<file path="config.mk">
export PLATFORM = ihp-sg13g2
export DESIGN_NAME = imem_boot_loader_ctrl
export DESIGN_NICKNAME = d
export VERILOG_FILES = /design/src/rtl/imem_boot_loader_ctrl.sv
export SDC_FILE = /design/constraint.sdc
export NUM_CORES = 1
export LEC_CHECK = 0
export ABC_AREA = 0
export BUFFER_PORTS_ARGS = -buffer_cell sg13g2_buf_2
export CAP_MARGIN = 10
export CORE_AREA = 24 24 163 166
export CTS_CLUSTER_SIZE = 5
export DETAILED_ROUTE_END_ITERATION = 7
export DIE_AREA = 0 0 187 190
export PLACE_DENSITY = 0.5
export SETUP_SLACK_MARGIN = 0.4
export SKIP_CTS_REPAIR_TIMING = 1
export SLEW_MARGIN = 30
export SYNTH_ARGS = -nofsm -noshare
export SYNTH_HDL_FRONTEND = slang
export SYNTH_SLANG_ARGS = --single-unit
export TNS_END_PERCENT = 100
</file>
<file path="constraint.sdc">
create_clock -name clk -period 4.3 [get_ports clk]
set_input_delay 0.43 -clock clk [delete_from_list [all_inputs] [get_ports clk]]
set_output_delay 0.43 -clock clk [all_outputs]
set_load 0.02 [all_outputs]
</file>
<file path="src/rtl/imem_boot_loader_ctrl.sv">
// Byte-stream boot loader for the instruction memory: parses a 2-byte length header, writes the payload and stalls the CPU until done.
// Optional trailing 8-bit checksum byte when IMEM_BOOT_CHECKSUM_EN is defined.
module imem_boot_loader_ctrl #(
    parameter int ADDR_W    = 10,
    parameter int MAX_BYTES = 1024
) (
    input  logic              clk,
    input  logic              rst,
    input  logic              boot_start,
    input  logic              rx_valid,
    input  logic [7:0]        rx_data,
    output logic              rx_ready,
    output logic              mem_we,
    output logic [ADDR_W-1:0] mem_waddr,
    output logic [7:0]        mem_wdata,
    input  logic [31:0]       cpu_addr,
    output logic [ADDR_W-1:0] mem_raddr,
    output logic              cpu_hold,
    output logic              load_done,
    output logic              load_err,
    output logic [15:0]       byte_count
);

    typedef enum logic [2:0] {
        S_IDLE   = 3'd0,
        S_LEN_HI = 3'd1,
        S_LEN_LO = 3'd2,
        S_LOAD   = 3'd3,
`ifdef IMEM_BOOT_CHECKSUM_EN
        S_CHK    = 3'd4,
`endif
        S_DONE   = 3'd5,
        S_ERR    = 3'd6
    } state_t;

    localparam logic [16:0] MAX_LEN = 17'(MAX_BYTES);

    state_t            state_q, state_d;
    logic [15:0]       len_q, len_d;
    logic [15:0]       byte_count_q, byte_count_d;
    logic              mem_we_q, mem_we_d;
    logic [ADDR_W-1:0] mem_waddr_q, mem_waddr_d;
    logic [7:0]        mem_wdata_q, mem_wdata_d;
    logic              xfer;
    logic [15:0]       new_len;
    logic              unused_cpu_addr_hi;

`ifdef IMEM_BOOT_CHECKSUM_EN
    logic [7:0]        sum_q, sum_d;
`endif

    assign rx_ready = (state_q == S_LEN_HI) || (state_q == S_LEN_LO) || (state_q == S_LOAD)
`ifdef IMEM_BOOT_CHECKSUM_EN
                   || (state_q == S_CHK)
`endif
                   ;
    assign xfer    = rx_valid && rx_ready;
    assign new_len = {len_q[15:8], rx_data};

    always_comb begin
        state_d      = state_q;
        len_d        = len_q;
        byte_count_d = byte_count_q;
        mem_we_d     = 1'b0;
        mem_waddr_d  = mem_waddr_q;
        mem_wdata_d  = mem_wdata_q;
`ifdef IMEM_BOOT_CHECKSUM_EN
        sum_d        = sum_q;
`endif
        case (state_q)
            S_IDLE, S_DONE, S_ERR: begin
                if (boot_start) begin
                    state_d      = S_LEN_HI;
                    byte_count_d = 16'd0;
`ifdef IMEM_BOOT_CHECKSUM_EN
                    sum_d        = 8'd0;
`endif
                end
            end
            S_LEN_HI: begin
                if (xfer) begin
                    len_d   = {rx_data, len_q[7:0]};
                    state_d = S_LEN_LO;
                end
            end
            S_LEN_LO: begin
                if (xfer) begin
                    len_d = new_len;
                    if ((new_len == 16'd0) || ({1'b0, new_len} > MAX_LEN)) begin
                        state_d = S_ERR;
                    end else begin
                        state_d = S_LOAD;
                    end
                end
            end
            S_LOAD: begin
                if (xfer) begin
                    mem_we_d     = 1'b1;
                    mem_waddr_d  = byte_count_q[ADDR_W-1:0];
                    mem_wdata_d  = rx_data;
                    byte_count_d = byte_count_q + 16'd1;
`ifdef IMEM_BOOT_CHECKSUM_EN
                    sum_d        = sum_q + rx_data;
                    if (byte_count_q == len_q - 16'd1) begin
                        state_d = S_CHK;
                    end
`else
                    if (byte_count_q == len_q - 16'd1) begin
                        state_d = S_DONE;
                    end
`endif
                end
            end
`ifdef IMEM_BOOT_CHECKSUM_EN
            // The checksum byte is compared only, never written to memory.
            S_CHK: begin
                if (xfer) begin
                    state_d = (rx_data == sum_q) ? S_DONE : S_ERR;
                end
            end
`endif
            default: state_d = S_IDLE;
        endcase
    end

    always_ff @(posedge clk) begin
        if (rst) begin
            state_q      <= S_IDLE;
            len_q        <= 16'd0;
            byte_count_q <= 16'd0;
            mem_we_q     <= 1'b0;
            mem_waddr_q  <= '0;
            mem_wdata_q  <= 8'd0;
`ifdef IMEM_BOOT_CHECKSUM_EN
            sum_q        <= 8'd0;
`endif
        end else begin
            state_q      <= state_d;
            len_q        <= len_d;
            byte_count_q <= byte_count_d;
            mem_we_q     <= mem_we_d;
            mem_waddr_q  <= mem_waddr_d;
            mem_wdata_q  <= mem_wdata_d;
`ifdef IMEM_BOOT_CHECKSUM_EN
            sum_q        <= sum_d;
`endif
        end
    end

    assign load_done  = (state_q == S_DONE);
    assign load_err   = (state_q == S_ERR);
    assign cpu_hold   = !load_done;
    assign mem_we     = mem_we_q;
    assign mem_waddr  = mem_waddr_q;
    assign mem_wdata  = mem_wdata_q;
    assign byte_count = byte_count_q;

    // While the CPU is held the read port is parked at address 0.
    assign mem_raddr          = cpu_hold ? '0 : cpu_addr[ADDR_W-1:0];
    assign unused_cpu_addr_hi = ^cpu_addr[31:ADDR_W];

endmodule

</file>
==> results of run 1 <==
[logic make-up after synthesis]
logic type,synth area share (%)
mux,0.642
compound gates,12.3
simple gates,27.6
buf+inv,4.79
xor+xnor,7.71
other cells,0.128
flops,46.8
[layout by cell type, fill, tap and decap left out, types with 3 or more instances in the layout]
| master | netlist | layout |
|---|---|---|
| sg13g2_buf_1 | 11 | 19 |
| sg13g2_o21ai_1 | 23 | 23 |
| sg13g2_or4_1 | 4 | 4 |
| sg13g2_xnor2_1 | 16 | 16 |
| sg13g2_tiehi | 1 | 54 |
| sg13g2_nand2_1 | 72 | 72 |
| sg13g2_a21oi_1 | 43 | 43 |
| sg13g2_nor3_2 | 3 | 3 |
| sg13g2_inv_1 | 14 | 16 |
| sg13g2_nor4_2 | 4 | 4 |
| sg13g2_a22oi_1 | 5 | 5 |
| sg13g2_buf_8 | 1 | 9 |
| sg13g2_nor2_1 | 31 | 31 |
| sg13g2_xor2_1 | 14 | 14 |
| sg13g2_nand3_1 | 11 | 11 |
| sg13g2_nand3b_1 | 4 | 4 |
| sg13g2_nor4_1 | 7 | 7 |
| sg13g2_dfrbpq_1 | 54 | 54 |
| sg13g2_nor2b_1 | 6 | 6 |
| sg13g2_or2_1 | 4 | 4 |
| sg13g2_nor3_1 | 6 | 6 |
| sg13g2_and2_1 | 14 | 14 |
| sg13g2_nand2b_1 | 6 | 6 |
| sg13g2_nand4_1 | 6 | 6 |
| sg13g2_buf_2 | 2 | 70 |
[per-stage QoR]
stage | power (mW) | cells | area (µm²) | hold slack, ns
after floorplan | 0.950 | 425 | 6030 | 0.293
after global placement | 1.00 | 495 | 6610 | 0.282
after CTS | 1.29 | 506 | 6830 | 0.296
after global routing | 1.34 | 506 | 6830 | 0.316
after detailed placement | 1.01 | 495 | 6610 | 0.286
final | 1.28 | 506 | 6830 | 0.291
[critical path, cell delays in order (launching register included)]
cell             delay (ns)
sg13g2_dfrbpq_1        0.22
sg13g2_buf_1           0.17
sg13g2_nand3b_1        0.21
sg13g2_a21oi_1         0.14
sg13g2_o21ai_1         0.24
sg13g2_nor3_2          0.26
sg13g2_nand4_1         0.18
sg13g2_xnor2_1         0.12
sg13g2_nor2_1          0.05
[layout make-up]
type	instances	share of cell area [%]
Inverter	14	1.11
Clock buffer	9	3.11
Multi-Input combinational cell	284	39.9
Tie cell	54	5.73
Timing Repair Buffer	89	11.3
Clock inverter	2	0.159
Sequential cell	54	38.7
[how the worst min path moves through the flow]
stage,cells past startpoint,slack [ns],start,end
finish,2,0.29,mem_wdata[6],mem_wdata[6]
global route,2,0.32,mem_wdata[4],mem_wdata[4]
CTS,2,0.30,mem_wdata[6],mem_wdata[6]
detailed placement,2,0.29,mem_wdata[6],mem_wdata[6]
global placement,2,0.28,mem_wdata[6],mem_wdata[6]
floorplan,2,0.29,len_q[7],len_q[7]
[synth_stat cells]
master           instances  share of area [%]
sg13g2_and2_1           14                2.2
sg13g2_buf_2             2               0.32
sg13g2_buf_4             5                1.3
sg13g2_xnor2_1          16                4.1
sg13g2_nand2b_1          6               0.96
sg13g2_nor4_1            7                1.3
sg13g2_o21ai_1          23                3.7
sg13g2_nand3b_1          4               0.90
sg13g2_nor4_2            4                1.5
sg13g2_nand4_1           6                1.2
sg13g2_a22oi_1           5               0.96
sg13g2_dfrbpq_1         54                 47
sg13g2_nor2b_1           6               0.96
sg13g2_a21o_1            2               0.45
sg13g2_buf_1            11                1.4
sg13g2_buf_8             1               0.42
sg13g2_nor3_1            6               0.96
sg13g2_inv_1            14                1.3
sg13g2_tiehi             1               0.13
sg13g2_or4_1             4                1.0
sg13g2_a21oi_1          43                6.9
sg13g2_a221oi_1          1               0.26
sg13g2_nor3_2            3               0.87
sg13g2_nand2_1          72                9.3
sg13g2_or2_1             4               0.64
sg13g2_mux2_1            2               0.64
sg13g2_xor2_1           14                3.6
sg13g2_nand3_1          11                1.8
sg13g2_nor2_1           31                4.0
[layer usage]
layer | up-vias | share of wire (%) | GRT usage [%]
Metal5 | - | 0 | 0
Metal2 | 1195 | 50 | 11.5
Metal3 | 15 | 50 | 8.59
Metal4 | 0 | 0.27 | 0
Metal1 | 1504 | - | -
[report_power, final]
group	total [mW]	internal [mW]	switching [mW]
Combinational	0.257	0.103	0.154
Clock	0.283	0.156	0.126
Sequential	0.743	0.719	0.0238
[flip-flops by register name, summed over array words and instances (netlist names)]
register	count
byte_count	16
mem_we	1
len_q	16
state_q	3
mem_wdata	8
mem_waddr	10
==> impl_summary.log, run 1 <==
INFO  metric outcome = finished clean
INFO  metric clk_latency = around 0.18 ns
INFO  metric p_leak = about 770 nW
INFO  metric cts_max_path_buffers = 2
INFO  metric maxSlewViolCount = 0
INFO  metric first_pass_grt_wire_length = 19.7 mm
INFO  metric setup_ws_post_layout = 2.61 ns
INFO  metric max_cap_viol_count = 0
INFO  metric wirelength_metal2 = between 6 and 7 mm
INFO  metric post_place_setup_slack = 2.50 ns
INFO  metric routed-via-count = 2,714
INFO  metric layout_min_cycle_time = about 1.7 ns
INFO  metric setup_viol = 0
INFO  metric portBuffers = 70
INFO  metric ir_drop = 1990 µV
INFO  metric synth_area_per_cell = 15.2 µm²
INFO  metric reg2regPathDepth = 8
INFO  metric synthCells = 372
INFO  metric skew = between 0.004 and 0.005 ns
INFO  metric timing.rr.end = byte_count[10]
INFO  metric cts.clk_slew.worst_paths = 0.03 ns
INFO  metric die_h = about 190 µm
INFO  metric postLayoutCoreUtil = 36.2%
INFO  metric critical_path_required = 4.36 ns
INFO  metric tightest_slew = 0.400 ns
INFO  metric fill_cells = 1,229
INFO  metric globalRouteTotalUtil = 4.96%
INFO  metric std_cell_rows = 36
INFO  metric ant_nets = 0
INFO  metric multi_input_combinational_cell_area = 2730 µm²
INFO  metric grt_start_max_net_pins = 9
INFO  metric reg2reg_slack = roughly 2.6 ns
INFO  metric drv_fanout = 0
INFO  metric number_of_primary_i_o_pins = 93
INFO  metric grt_setup_unrepaired = no
INFO  metric detail_route.wirelength = 12.9 mm
INFO  metric clock_sink_count = 54
INFO  metric r2r_start = state_q[0]
INFO  metric crit_path_kind = reg -> reg
INFO  metric final_nets = 550
INFO  metric final_layout_size_suffix_gt1_share = 17.0%
INFO  metric min-delay-path-class = reg -> reg
INFO  metric design.die.area = 35,500 µm²
INFO  metric antennaDiodeCount = 0
INFO  metric gr-total-overflow = 0
INFO  metric tritoncts.num_buffers = 9
INFO  metric setup_total_negative_slack = 0 ns
INFO  metric first_global_vias = 2,897
INFO  metric floorplan.initialDensity = 29.9%
INFO  metric drc = 0
INFO  metric well_tap_cells = 0
INFO  metric synth.distinct_cells = 29
INFO  metric dp_hpwl = 10.3 mm
INFO  metric metal4RoutedLength = 35 µm
INFO  metric ctsRootBufferMaster = sg13g2_buf_8
INFO  metric vias_per_cell = 5.36
INFO  metric finalWeightedCongestion = 0.532
INFO  metric cp_data_arrival_time = 1.75 ns
INFO  metric crit_path_end = byte_count[10]
INFO  metric report.final.hold_viol_count = 0
INFO  metric ys_seq_area_share = 46.8%
INFO  metric max_slew_margin = 84.1%
INFO  metric cp_max_fo = 6
INFO  metric synth.ff_latch_count = 54
INFO  metric initial_detailed_routing_violation_count = around 110
INFO  metric area_growth = 21.0%
INFO  metric design.core.area = 18,900 µm²
INFO  metric tritoncts_clock_tree = done
INFO  metric cp-startpoint = state_q[0]
INFO  metric drt_first_pass_iters = 4
INFO  metric antenna_found_initial = 0
INFO  metric power_density = 188 nW/µm²
INFO  metric post_synth_instance_area = 5650 µm²
INFO  metric maxClockFrequency = 592 MHz
INFO  metric startpoint_type = register
INFO  metric period_utilisation_layout = 39.3%
INFO  metric layout.area.seq = between 2000 and 3000 µm²
INFO  metric htree_levels = 3
INFO  metric yosys_warnings = 1
INFO  metric wl_metal3 = 6.44 mm
INFO  metric die_x = about 190 µm
INFO  metric drt-wirelength-per-cell = around 25 µm
INFO  metric crit_path_end_kind = register
Note: power is estimated with default switching activity, not from simulation.
==> inputs of run 2 (changes only) <==
--- a/config.mk
+++ b/config.mk
@@ -12,7 +12,7 @@
 export CTS_CLUSTER_SIZE = 5
 export DETAILED_ROUTE_END_ITERATION = 7
 export DIE_AREA = 0 0 187 190
-export PLACE_DENSITY = 0.5
+export PLACE_DENSITY = 0.52
 export SETUP_SLACK_MARGIN = 0.4
 export SKIP_CTS_REPAIR_TIMING = 1
 export SLEW_MARGIN = 30
==> constraint.sdc (replaced) <==
create_clock -name clk -period 1.5 [get_ports clk]
set_input_delay 0.15 -clock clk [delete_from_list [all_inputs] [get_ports clk]]
set_output_delay 0.15 -clock clk [all_outputs]
set_load 0.02 [all_outputs]
==> run 2 against run 1 <==
Effect of this change: first-iteration DRC count up 56%; critical path type unchanged; total power rose to 3.1 times the previous value; combinational power rose to 3.8 times the previous value; register-to-register slack worse by 2.5 ns; utilization up 4.8 points; clock power rose to 2.9 times the previous value; non-clock buffer count up 49; via count up 10%; count of clock-buffer cells in the layout unchanged; global-route usage up 0.11 points; critical endpoint is now state_q[1]; clock skew about the same.
==> impl_summary.log, run 2 (synthesized netlist as in run 1, its figures left out) <==
INFO  metric critical_path_required = 1.57 ns (-2.79 ns)
INFO  metric reg2regPathDepth = 8 (unchanged)
INFO  metric antenna_found_initial = 0 (unchanged)
INFO  metric cp_max_fo = 5 (-1)
INFO  metric final_nets = 599 (+8.9%)
INFO  metric well_tap_cells = 0 (unchanged)
INFO  metric max_cap_viol_count = 0 (unchanged)
INFO  metric final_layout_size_suffix_gt1_share = 24.5% (+7.5 points)
INFO  metric postLayoutCellArea = 7730 µm² (+13%)
INFO  metric portBuffers = 70 (unchanged)
INFO  metric htree_levels = 3 (unchanged)
INFO  metric dp_hpwl = 10.7 mm (+3.9%)
INFO  metric gr-total-overflow = 0 (unchanged)
INFO  metric clk_latency = 0.18 ns (about the same)
INFO  metric globalRouteTotalUtil = 5.06% (+0.11 points)
INFO  metric std_cell_rows = 36 (unchanged)
INFO  metric routed-via-count = 2,992 (+10%)
INFO  metric timing.rr.end = state_q[1]
INFO  metric antennaDiodeCount = 0 (unchanged)
INFO  metric p_leak = 735 nW (-5.0%)
INFO  metric power_density = 508 nW/µm² (+170%)
INFO  metric outcome = finished clean
INFO  metric ir_drop = 17,100 µV (+760%)
INFO  metric period_utilisation_layout = 95.7% (+56 points)
INFO  metric floorplan.initialDensity = 29.9% (unchanged)
INFO  metric ant_nets = 0 (unchanged)
INFO  metric setup_total_negative_slack = 0 ns (unchanged)
INFO  metric power_report.internal_total = 2.98 mW (+200%)
INFO  metric final.hold.worst_slack = 0.132 ns (-0.159 ns)
INFO  metric clock_sink_count = 54 (unchanged)
INFO  metric drc = 0 (unchanged)
INFO  metric drt_first_pass_iters = 4 (unchanged)
INFO  metric design.core.area = 18,900 µm² (unchanged)
INFO  metric grt_start_max_net_pins = 9 (unchanged)
INFO  metric layout_min_cycle_time = 1.44 ns (-0.254 ns)
INFO  metric report.final.hold_viol_count = 0 (unchanged)
INFO  metric reg2reg_slack = 0.06 ns (-2.55 ns)
INFO  metric first_global_vias = 2,963 (+2.3%)
INFO  metric initial_detailed_routing_violation_count = 169 (+56%)
INFO  metric skew = 0.00382 ns (-0.000338 ns)
INFO  metric cp_data_arrival_time = 1.50 ns (-0.25 ns)
INFO  metric die_x = 187 µm (unchanged)
INFO  metric crit_path_end_kind = register
INFO  metric sequential_cell_fraction_of_total_power = 54.0% (-3.9 points)
INFO  metric max_slew_margin = 90.4% (+6.3 points)
INFO  metric tightest_slew = 0.241 ns (-0.159 ns)
INFO  metric tritoncts_clock_tree = done
INFO  metric detail_route.wirelength = 13.9 mm (+8.2%)
INFO  metric drt-wirelength-per-cell = 25.1 µm (-1.4%)
INFO  metric post_dp_cell_area = 6830 µm² (+3.3%)
INFO  metric drv_fanout = 0 (unchanged)
INFO  metric switching_power = 946 µW (+210%)
INFO  metric finalWeightedCongestion = 0.481 (-9.5%)
INFO  metric number_of_primary_i_o_pins = 93 (unchanged)
INFO  metric area_growth = 36.9%
INFO  metric crit_path_end = state_q[1]
INFO  metric tritoncts.num_buffers = 9 (unchanged)
INFO  metric crit_path_kind = reg -> reg
INFO  metric startpoint_type = register
INFO  metric most_common_cell_after_layout_fill_and_taps_aside = sg13g2_nand2_1
INFO  metric cts.clk_slew.worst_paths = 0.03 ns (about the same)
INFO  metric ctsRootBufferMaster = sg13g2_buf_8
INFO  metric maxSlewViolCount = 0 (unchanged)
INFO  metric first_pass_grt_wire_length = 20.3 mm (+2.8%)
INFO  metric die_h = 190 µm (unchanged)
INFO  metric final_cell_mix = sg13g2_nand2_1, sg13g2_buf_2, sg13g2_tiehi
INFO  metric maxClockFrequency = 696 MHz (+18%)
INFO  metric power_frac_clock = 20.8% (-1.2 points)
INFO  metric grt_setup_unrepaired = yes
INFO  metric r2r_start = len_q[4]
INFO  metric cp-startpoint = len_q[4]
INFO  metric fill_cells = 1,217 (-0.98%)
INFO  metric min-delay-path-class = in -> reg
INFO  metric setup_viol = 0 (unchanged)
INFO  metric postLayoutCoreUtil = 41.0% (+4.8 points)
INFO  metric p_sw_share = 24.1% (+0.35 points)
INFO  metric design.die.area = 35,500 µm² (unchanged)
INFO  metric p_comb_share = 25.2% (+5.2 points)
INFO  metric vias_per_cell = 5.39 (+0.51%)
INFO  metric cts_max_path_buffers = 2 (unchanged)
[run 2: cell count changes in the layout (fill, tap and decap cells not counted), moves of 3 or more]
cell             delta
sg13g2_buf_1       +24
sg13g2_buf_2        -3
sg13g2_buf_8       +25
sg13g2_dfrbpq_1     -8
sg13g2_dfrbpq_2     +8
sg13g2_nand2_1      -4
sg13g2_nand2_2      +4
sg13g2_nor2_1       -4
sg13g2_nor2_2       +4
[run 2: stage by stage]
step,setup slack [ns],std cells,power [mW]
6_report,0.0642,555,3.93
2_1_floorplan,0.214,425,2.72
3_3_place_gp,0.0461,519,2.94
5_1_grt,-0.0552,555,4.11
4_1_cts,-0.00545,530,3.78
3_5_place_dp,0.0149,519,2.95
[run 2: worst min-delay path by stage]
stage / start / to / cells after the start / slack (ns)
detailed placement: mem_waddr[7] / mem_waddr[7] / 2 / 0.29
global route: rst / mem_wdata[4] / 2 / 0.12
CTS: rst / mem_wdata[6] / 2 / 0.11
finish: rst / mem_wdata[6] / 2 / 0.13
global placement: mem_wdata[3] / mem_wdata[3] / 2 / 0.29
floorplan: rx_data[0] / len_q[0] / 2 / 0.26
[run 2: metal layers]
layer / global-route usage (%) / routed length (µm)
Metal2: 12.7 / 8010
Metal5: 0 / 0
Metal3: 7.98 / 5730
Metal4: 0 / 187
[run 2: worst max-delay path, cell delays in order (launching register included)]
cell	delay (ns)
sg13g2_dfrbpq_2	0.18
sg13g2_or4_1	0.30
sg13g2_nor3_2	0.15
sg13g2_mux2_1	0.13
sg13g2_nand3_1	0.08
sg13g2_a22oi_1	0.12
sg13g2_nand4_1	0.14
sg13g2_buf_2	0.12
sg13g2_a21o_1	0.10
[run 2: layout make-up]
cell class,count,area (µm²),share of cell area [%]
Clock buffer,9,212,2.74
Inverter,14,78.0,1.01
Clock inverter,2,10.9,0.141
Multi-Input combinational cell,284,2800,36.2
Sequential cell,54,2660,34.4
Tie cell,54,392,5.07
Timing Repair Buffer,138,1580,20.5
[run 2: power groups by stage]
stage	Combinational [mW]	Sequential (mW)	Clock, mW
3_3_place_gp	0.810	2.13	0
2_1_floorplan	0.593	2.13	0
4_1_cts	0.828	2.11	0.846
5_1_grt	1.09	2.13	0.891
6_report	0.988	2.12	0.818
3_5_place_dp	0.822	2.13	0
==> inputs of run 3 (changes only) <==
--- a/config.mk
+++ b/config.mk
@@ -8,11 +8,11 @@
 export ABC_AREA = 0
 export BUFFER_PORTS_ARGS = -buffer_cell sg13g2_buf_2
 export CAP_MARGIN = 10
-export CORE_AREA = 24 24 163 166
+export CORE_AREA = 24 24 133 136
 export CTS_CLUSTER_SIZE = 5
 export DETAILED_ROUTE_END_ITERATION = 7
-export DIE_AREA = 0 0 187 190
-export PLACE_DENSITY = 0.52
+export DIE_AREA = 0 0 157 160
+export PLACE_DENSITY = 0.78
 export SETUP_SLACK_MARGIN = 0.4
 export SKIP_CTS_REPAIR_TIMING = 1
 export SLEW_MARGIN = 30
==> run 3 against run 2 <==
Effect of this change: via count is the same; total power fell by 9.3%; combinational power decreased by 11%; die area fell by 29%; worst hold slack worse by 0.042 ns; critical path depth fell by 1; wire length is 11% lower; register-to-register slack about the same; utilization rose by 21 points; critical endpoint unchanged.
==> impl_summary.log, run 3 (synthesized netlist as in run 1, its figures left out) <==
INFO  metric design.die.area = 25,100 µm² (-29%)
INFO  metric most_common_cell_after_layout_fill_and_taps_aside = sg13g2_buf_2
INFO  metric clock_sink_count = 54 (unchanged)
INFO  metric max_slew_margin = 87.5% (-2.9 points)
INFO  metric portBuffers = 70 (unchanged)
INFO  metric cp_slowest_cell = sg13g2_or4_1
INFO  metric finalWeightedCongestion = 0.504 (+4.7%)
INFO  metric grt_setup_unrepaired = yes
INFO  metric sequential_cell_fraction_of_total_power = 59.2% (+5.2 points)
INFO  metric switching_power = 871 µW (-7.9%)
INFO  metric first_pass_grt_wire_length = 19.1 mm (-5.9%)
INFO  metric clk_latency = 0.23 ns (+0.05 ns)
INFO  metric drv_fanout = 0 (unchanged)
INFO  metric wl_metal3 = 4.71 mm (-18%)
INFO  metric cp.buffers_inverters = 0 (-1)
INFO  metric cpLargestDelayFamily = simple AND/OR/NAND/NOR gates
INFO  metric critical_path_required = 1.63 ns (+0.06 ns)
INFO  metric tritoncts_clock_tree = done
INFO  metric report.final.hold_viol_count = 0 (unchanged)
INFO  metric antennaDiodeCount = 0 (unchanged)
INFO  metric timing.hold.worst.start = rst
INFO  metric setup_ws_post_layout = 0.0748 ns (+0.0106 ns)
INFO  metric final_cell_mix = sg13g2_buf_2, sg13g2_nand2_1, sg13g2_tiehi
INFO  metric tightest_slew = 0.312 ns (+0.0715 ns)
INFO  metric antenna_found_initial = 0 (unchanged)
INFO  metric ir_drop = 6160 µV (-64%)
INFO  metric ctsRootBufferMaster = sg13g2_buf_4
INFO  metric drt-wirelength-per-cell = 23.0 µm (-8.2%)
INFO  metric max_cap_viol_count = 0 (unchanged)
INFO  metric well_tap_cells = 0 (unchanged)
INFO  metric final.hold.worst_slack = 0.0900 ns (-0.0418 ns)
INFO  metric postLayoutCoreUtil = 61.6% (+21 points)
INFO  metric outcome = finished clean
INFO  metric layout_min_cycle_time = 1.43 ns (-0.0106 ns)
INFO  metric maxSlewViolCount = 0 (unchanged)
INFO  metric cts_max_path_buffers = 2 (unchanged)
INFO  metric design.core.area = 11,500 µm² (-39%)
INFO  metric worst_hold_path.endpoint = state_q[0]
INFO  metric p_leak = 303 nW (-59%)
INFO  metric final_layout_size_suffix_gt1_share = 21.7% (-2.8 points)
INFO  metric startpoint_type = register
INFO  metric r2r_start = len_q[4]
INFO  metric dp_hpwl = 9.87 mm (-7.4%)
INFO  metric floorplan.initialDensity = 49.0% (+19 points)
INFO  metric timing.rr.end = state_q[1]
INFO  metric number_of_primary_i_o_pins = 93 (unchanged)
INFO  metric power_frac_clock = 15.9% (-4.9 points)
INFO  metric metal4RoutedLength = 551 µm (+190%)
INFO  metric cp_data_arrival_time = 1.55 ns (+0.05 ns)
INFO  metric period_utilisation_layout = 95.0% (-0.71 points)
INFO  metric maxClockFrequency = 702 MHz (+0.74%)
INFO  metric post_place_setup_slack = 0.0321 ns (+0.0172 ns)
INFO  metric slowest_delay = 0.29 ns (about the same)
INFO  metric min-delay-path-class = in -> reg
INFO  metric power_report.internal_total = 2.69 mW (-9.8%)
INFO  metric die_h = 160 µm (-16%)
INFO  metric gr-total-overflow = 0 (unchanged)
INFO  metric multi_input_combinational_cell_area = 2760 µm² (-1.2%)
INFO  metric crit_path_kind = reg -> reg
INFO  metric numPlacedInstances = 513 (-1.2%)
INFO  metric postLayoutCellArea = 7100 µm² (-8.2%)
INFO  metric setup_viol = 0 (unchanged)
INFO  metric crit_path_end_kind = register
INFO  metric drt_first_pass_iters = 4 (unchanged)
INFO  metric reg2regPathDepth = 7 (-1)
INFO  metric p_comb_share = 24.8% (-0.4 points)
INFO  metric layout.area.seq = 2660 µm² (-0.14%)
INFO  metric routed-via-count = 2,992 (unchanged)
INFO  metric skew = 0.00840 ns (+0.00458 ns)
INFO  metric fill_cells = 640 (-47%)
INFO  metric design_power_total = 3.56 mW (-9.3%)
INFO  metric p_sw_share = 24.5% (+0.38 points)
INFO  metric tritoncts.num_buffers = 9 (unchanged)
INFO  metric detail_route.wirelength = 12.4 mm (-11%)
INFO  metric cp_max_fo = 5 (unchanged)
INFO  metric vias_per_cell = 5.54 (+2.8%)
INFO  metric std_cell_rows = 28 (-22%)
INFO  metric drc = 0 (unchanged)
INFO  metric cts.clk_slew.worst_paths = 0.06 ns (+0.03 ns)
INFO  metric die_x = 157 µm (-16%)
INFO  metric first_global_vias = 2,924 (-1.3%)
INFO  metric critical_path_depth = 7 (-1)
INFO  metric power_density = 501 nW/µm² (-1.3%)
INFO  metric crit_chain = or4_1, nor4_2, xnor2_1, nand3_1, a22oi_1, nand4_1, a21o_1
INFO  metric grt_start_max_net_pins = 9 (unchanged)
INFO  metric area_growth = 25.8%
INFO  metric finalNonFillerCells = 540 (-2.7%)
INFO  metric cell_depth_of_the_worst_hold_path = 2 (unchanged)
INFO  metric globalRouteTotalUtil = 6.60% (+1.5 points)
INFO  metric post_dp_cell_area = 6770 µm² (-0.88%)
INFO  metric initial_detailed_routing_violation_count = 181 (+7.1%)
INFO  metric htree_levels = 3 (unchanged)
INFO  metric reg2reg_slack = 0.07 ns (about the same)
INFO  metric setup_total_negative_slack = 0 ns (unchanged)
INFO  metric ant_nets = 0 (unchanged)
INFO  metric wirelength_metal2 = 7.17 mm (-10%)
INFO  metric final_nets = 580 (-3.2%)
-- run 3: layer usage --
metal	share of wire [%]	track usage [%]	vias up
Metal5	0	0	-
Metal4	4.4	0.0354	0
Metal3	38	9.25	82
Metal2	58	18.0	1335
Metal1	-	-	1575
-- run 3: layout make-up --
cell class              instances  share of cell area (%)
multi-input cells             284                    38.9
flip-flops and latches         54                    37.4
inverters                      14                    1.07
tie cells                      54                    5.52
repair buffers                119                    14.7
clock inverters                 2                   0.153
clock buffers                  13                    2.25
-- run 3: worst max path at each step --
stage	startpoint	end	slack, ns
CTS	len_q[0]	state_q[1]	0.03
detailed placement	len_q[0]	state_q[1]	0.03
global placement	len_q[1]	state_q[1]	0.09
finish	len_q[4]	state_q[1]	0.07
global route	len_q[1]	state_q[1]	-0.01
floorplan	len_q[4]	state_q[1]	0.21
-- run 3: power groups by stage --
| stage | Clock (mW) | Combinational, mW | Sequential (mW) |
|---|---|---|---|
| 2_1_floorplan | 0 | 0.593 | 2.13 |
| 3_3_place_gp | 0 | 0.763 | 2.13 |
| 3_5_place_dp | 0 | 0.798 | 2.14 |
| 4_1_cts | 0.589 | 0.802 | 2.10 |
| 5_1_grt | 0.638 | 0.971 | 2.12 |
| 6_report | 0.568 | 0.884 | 2.11 |
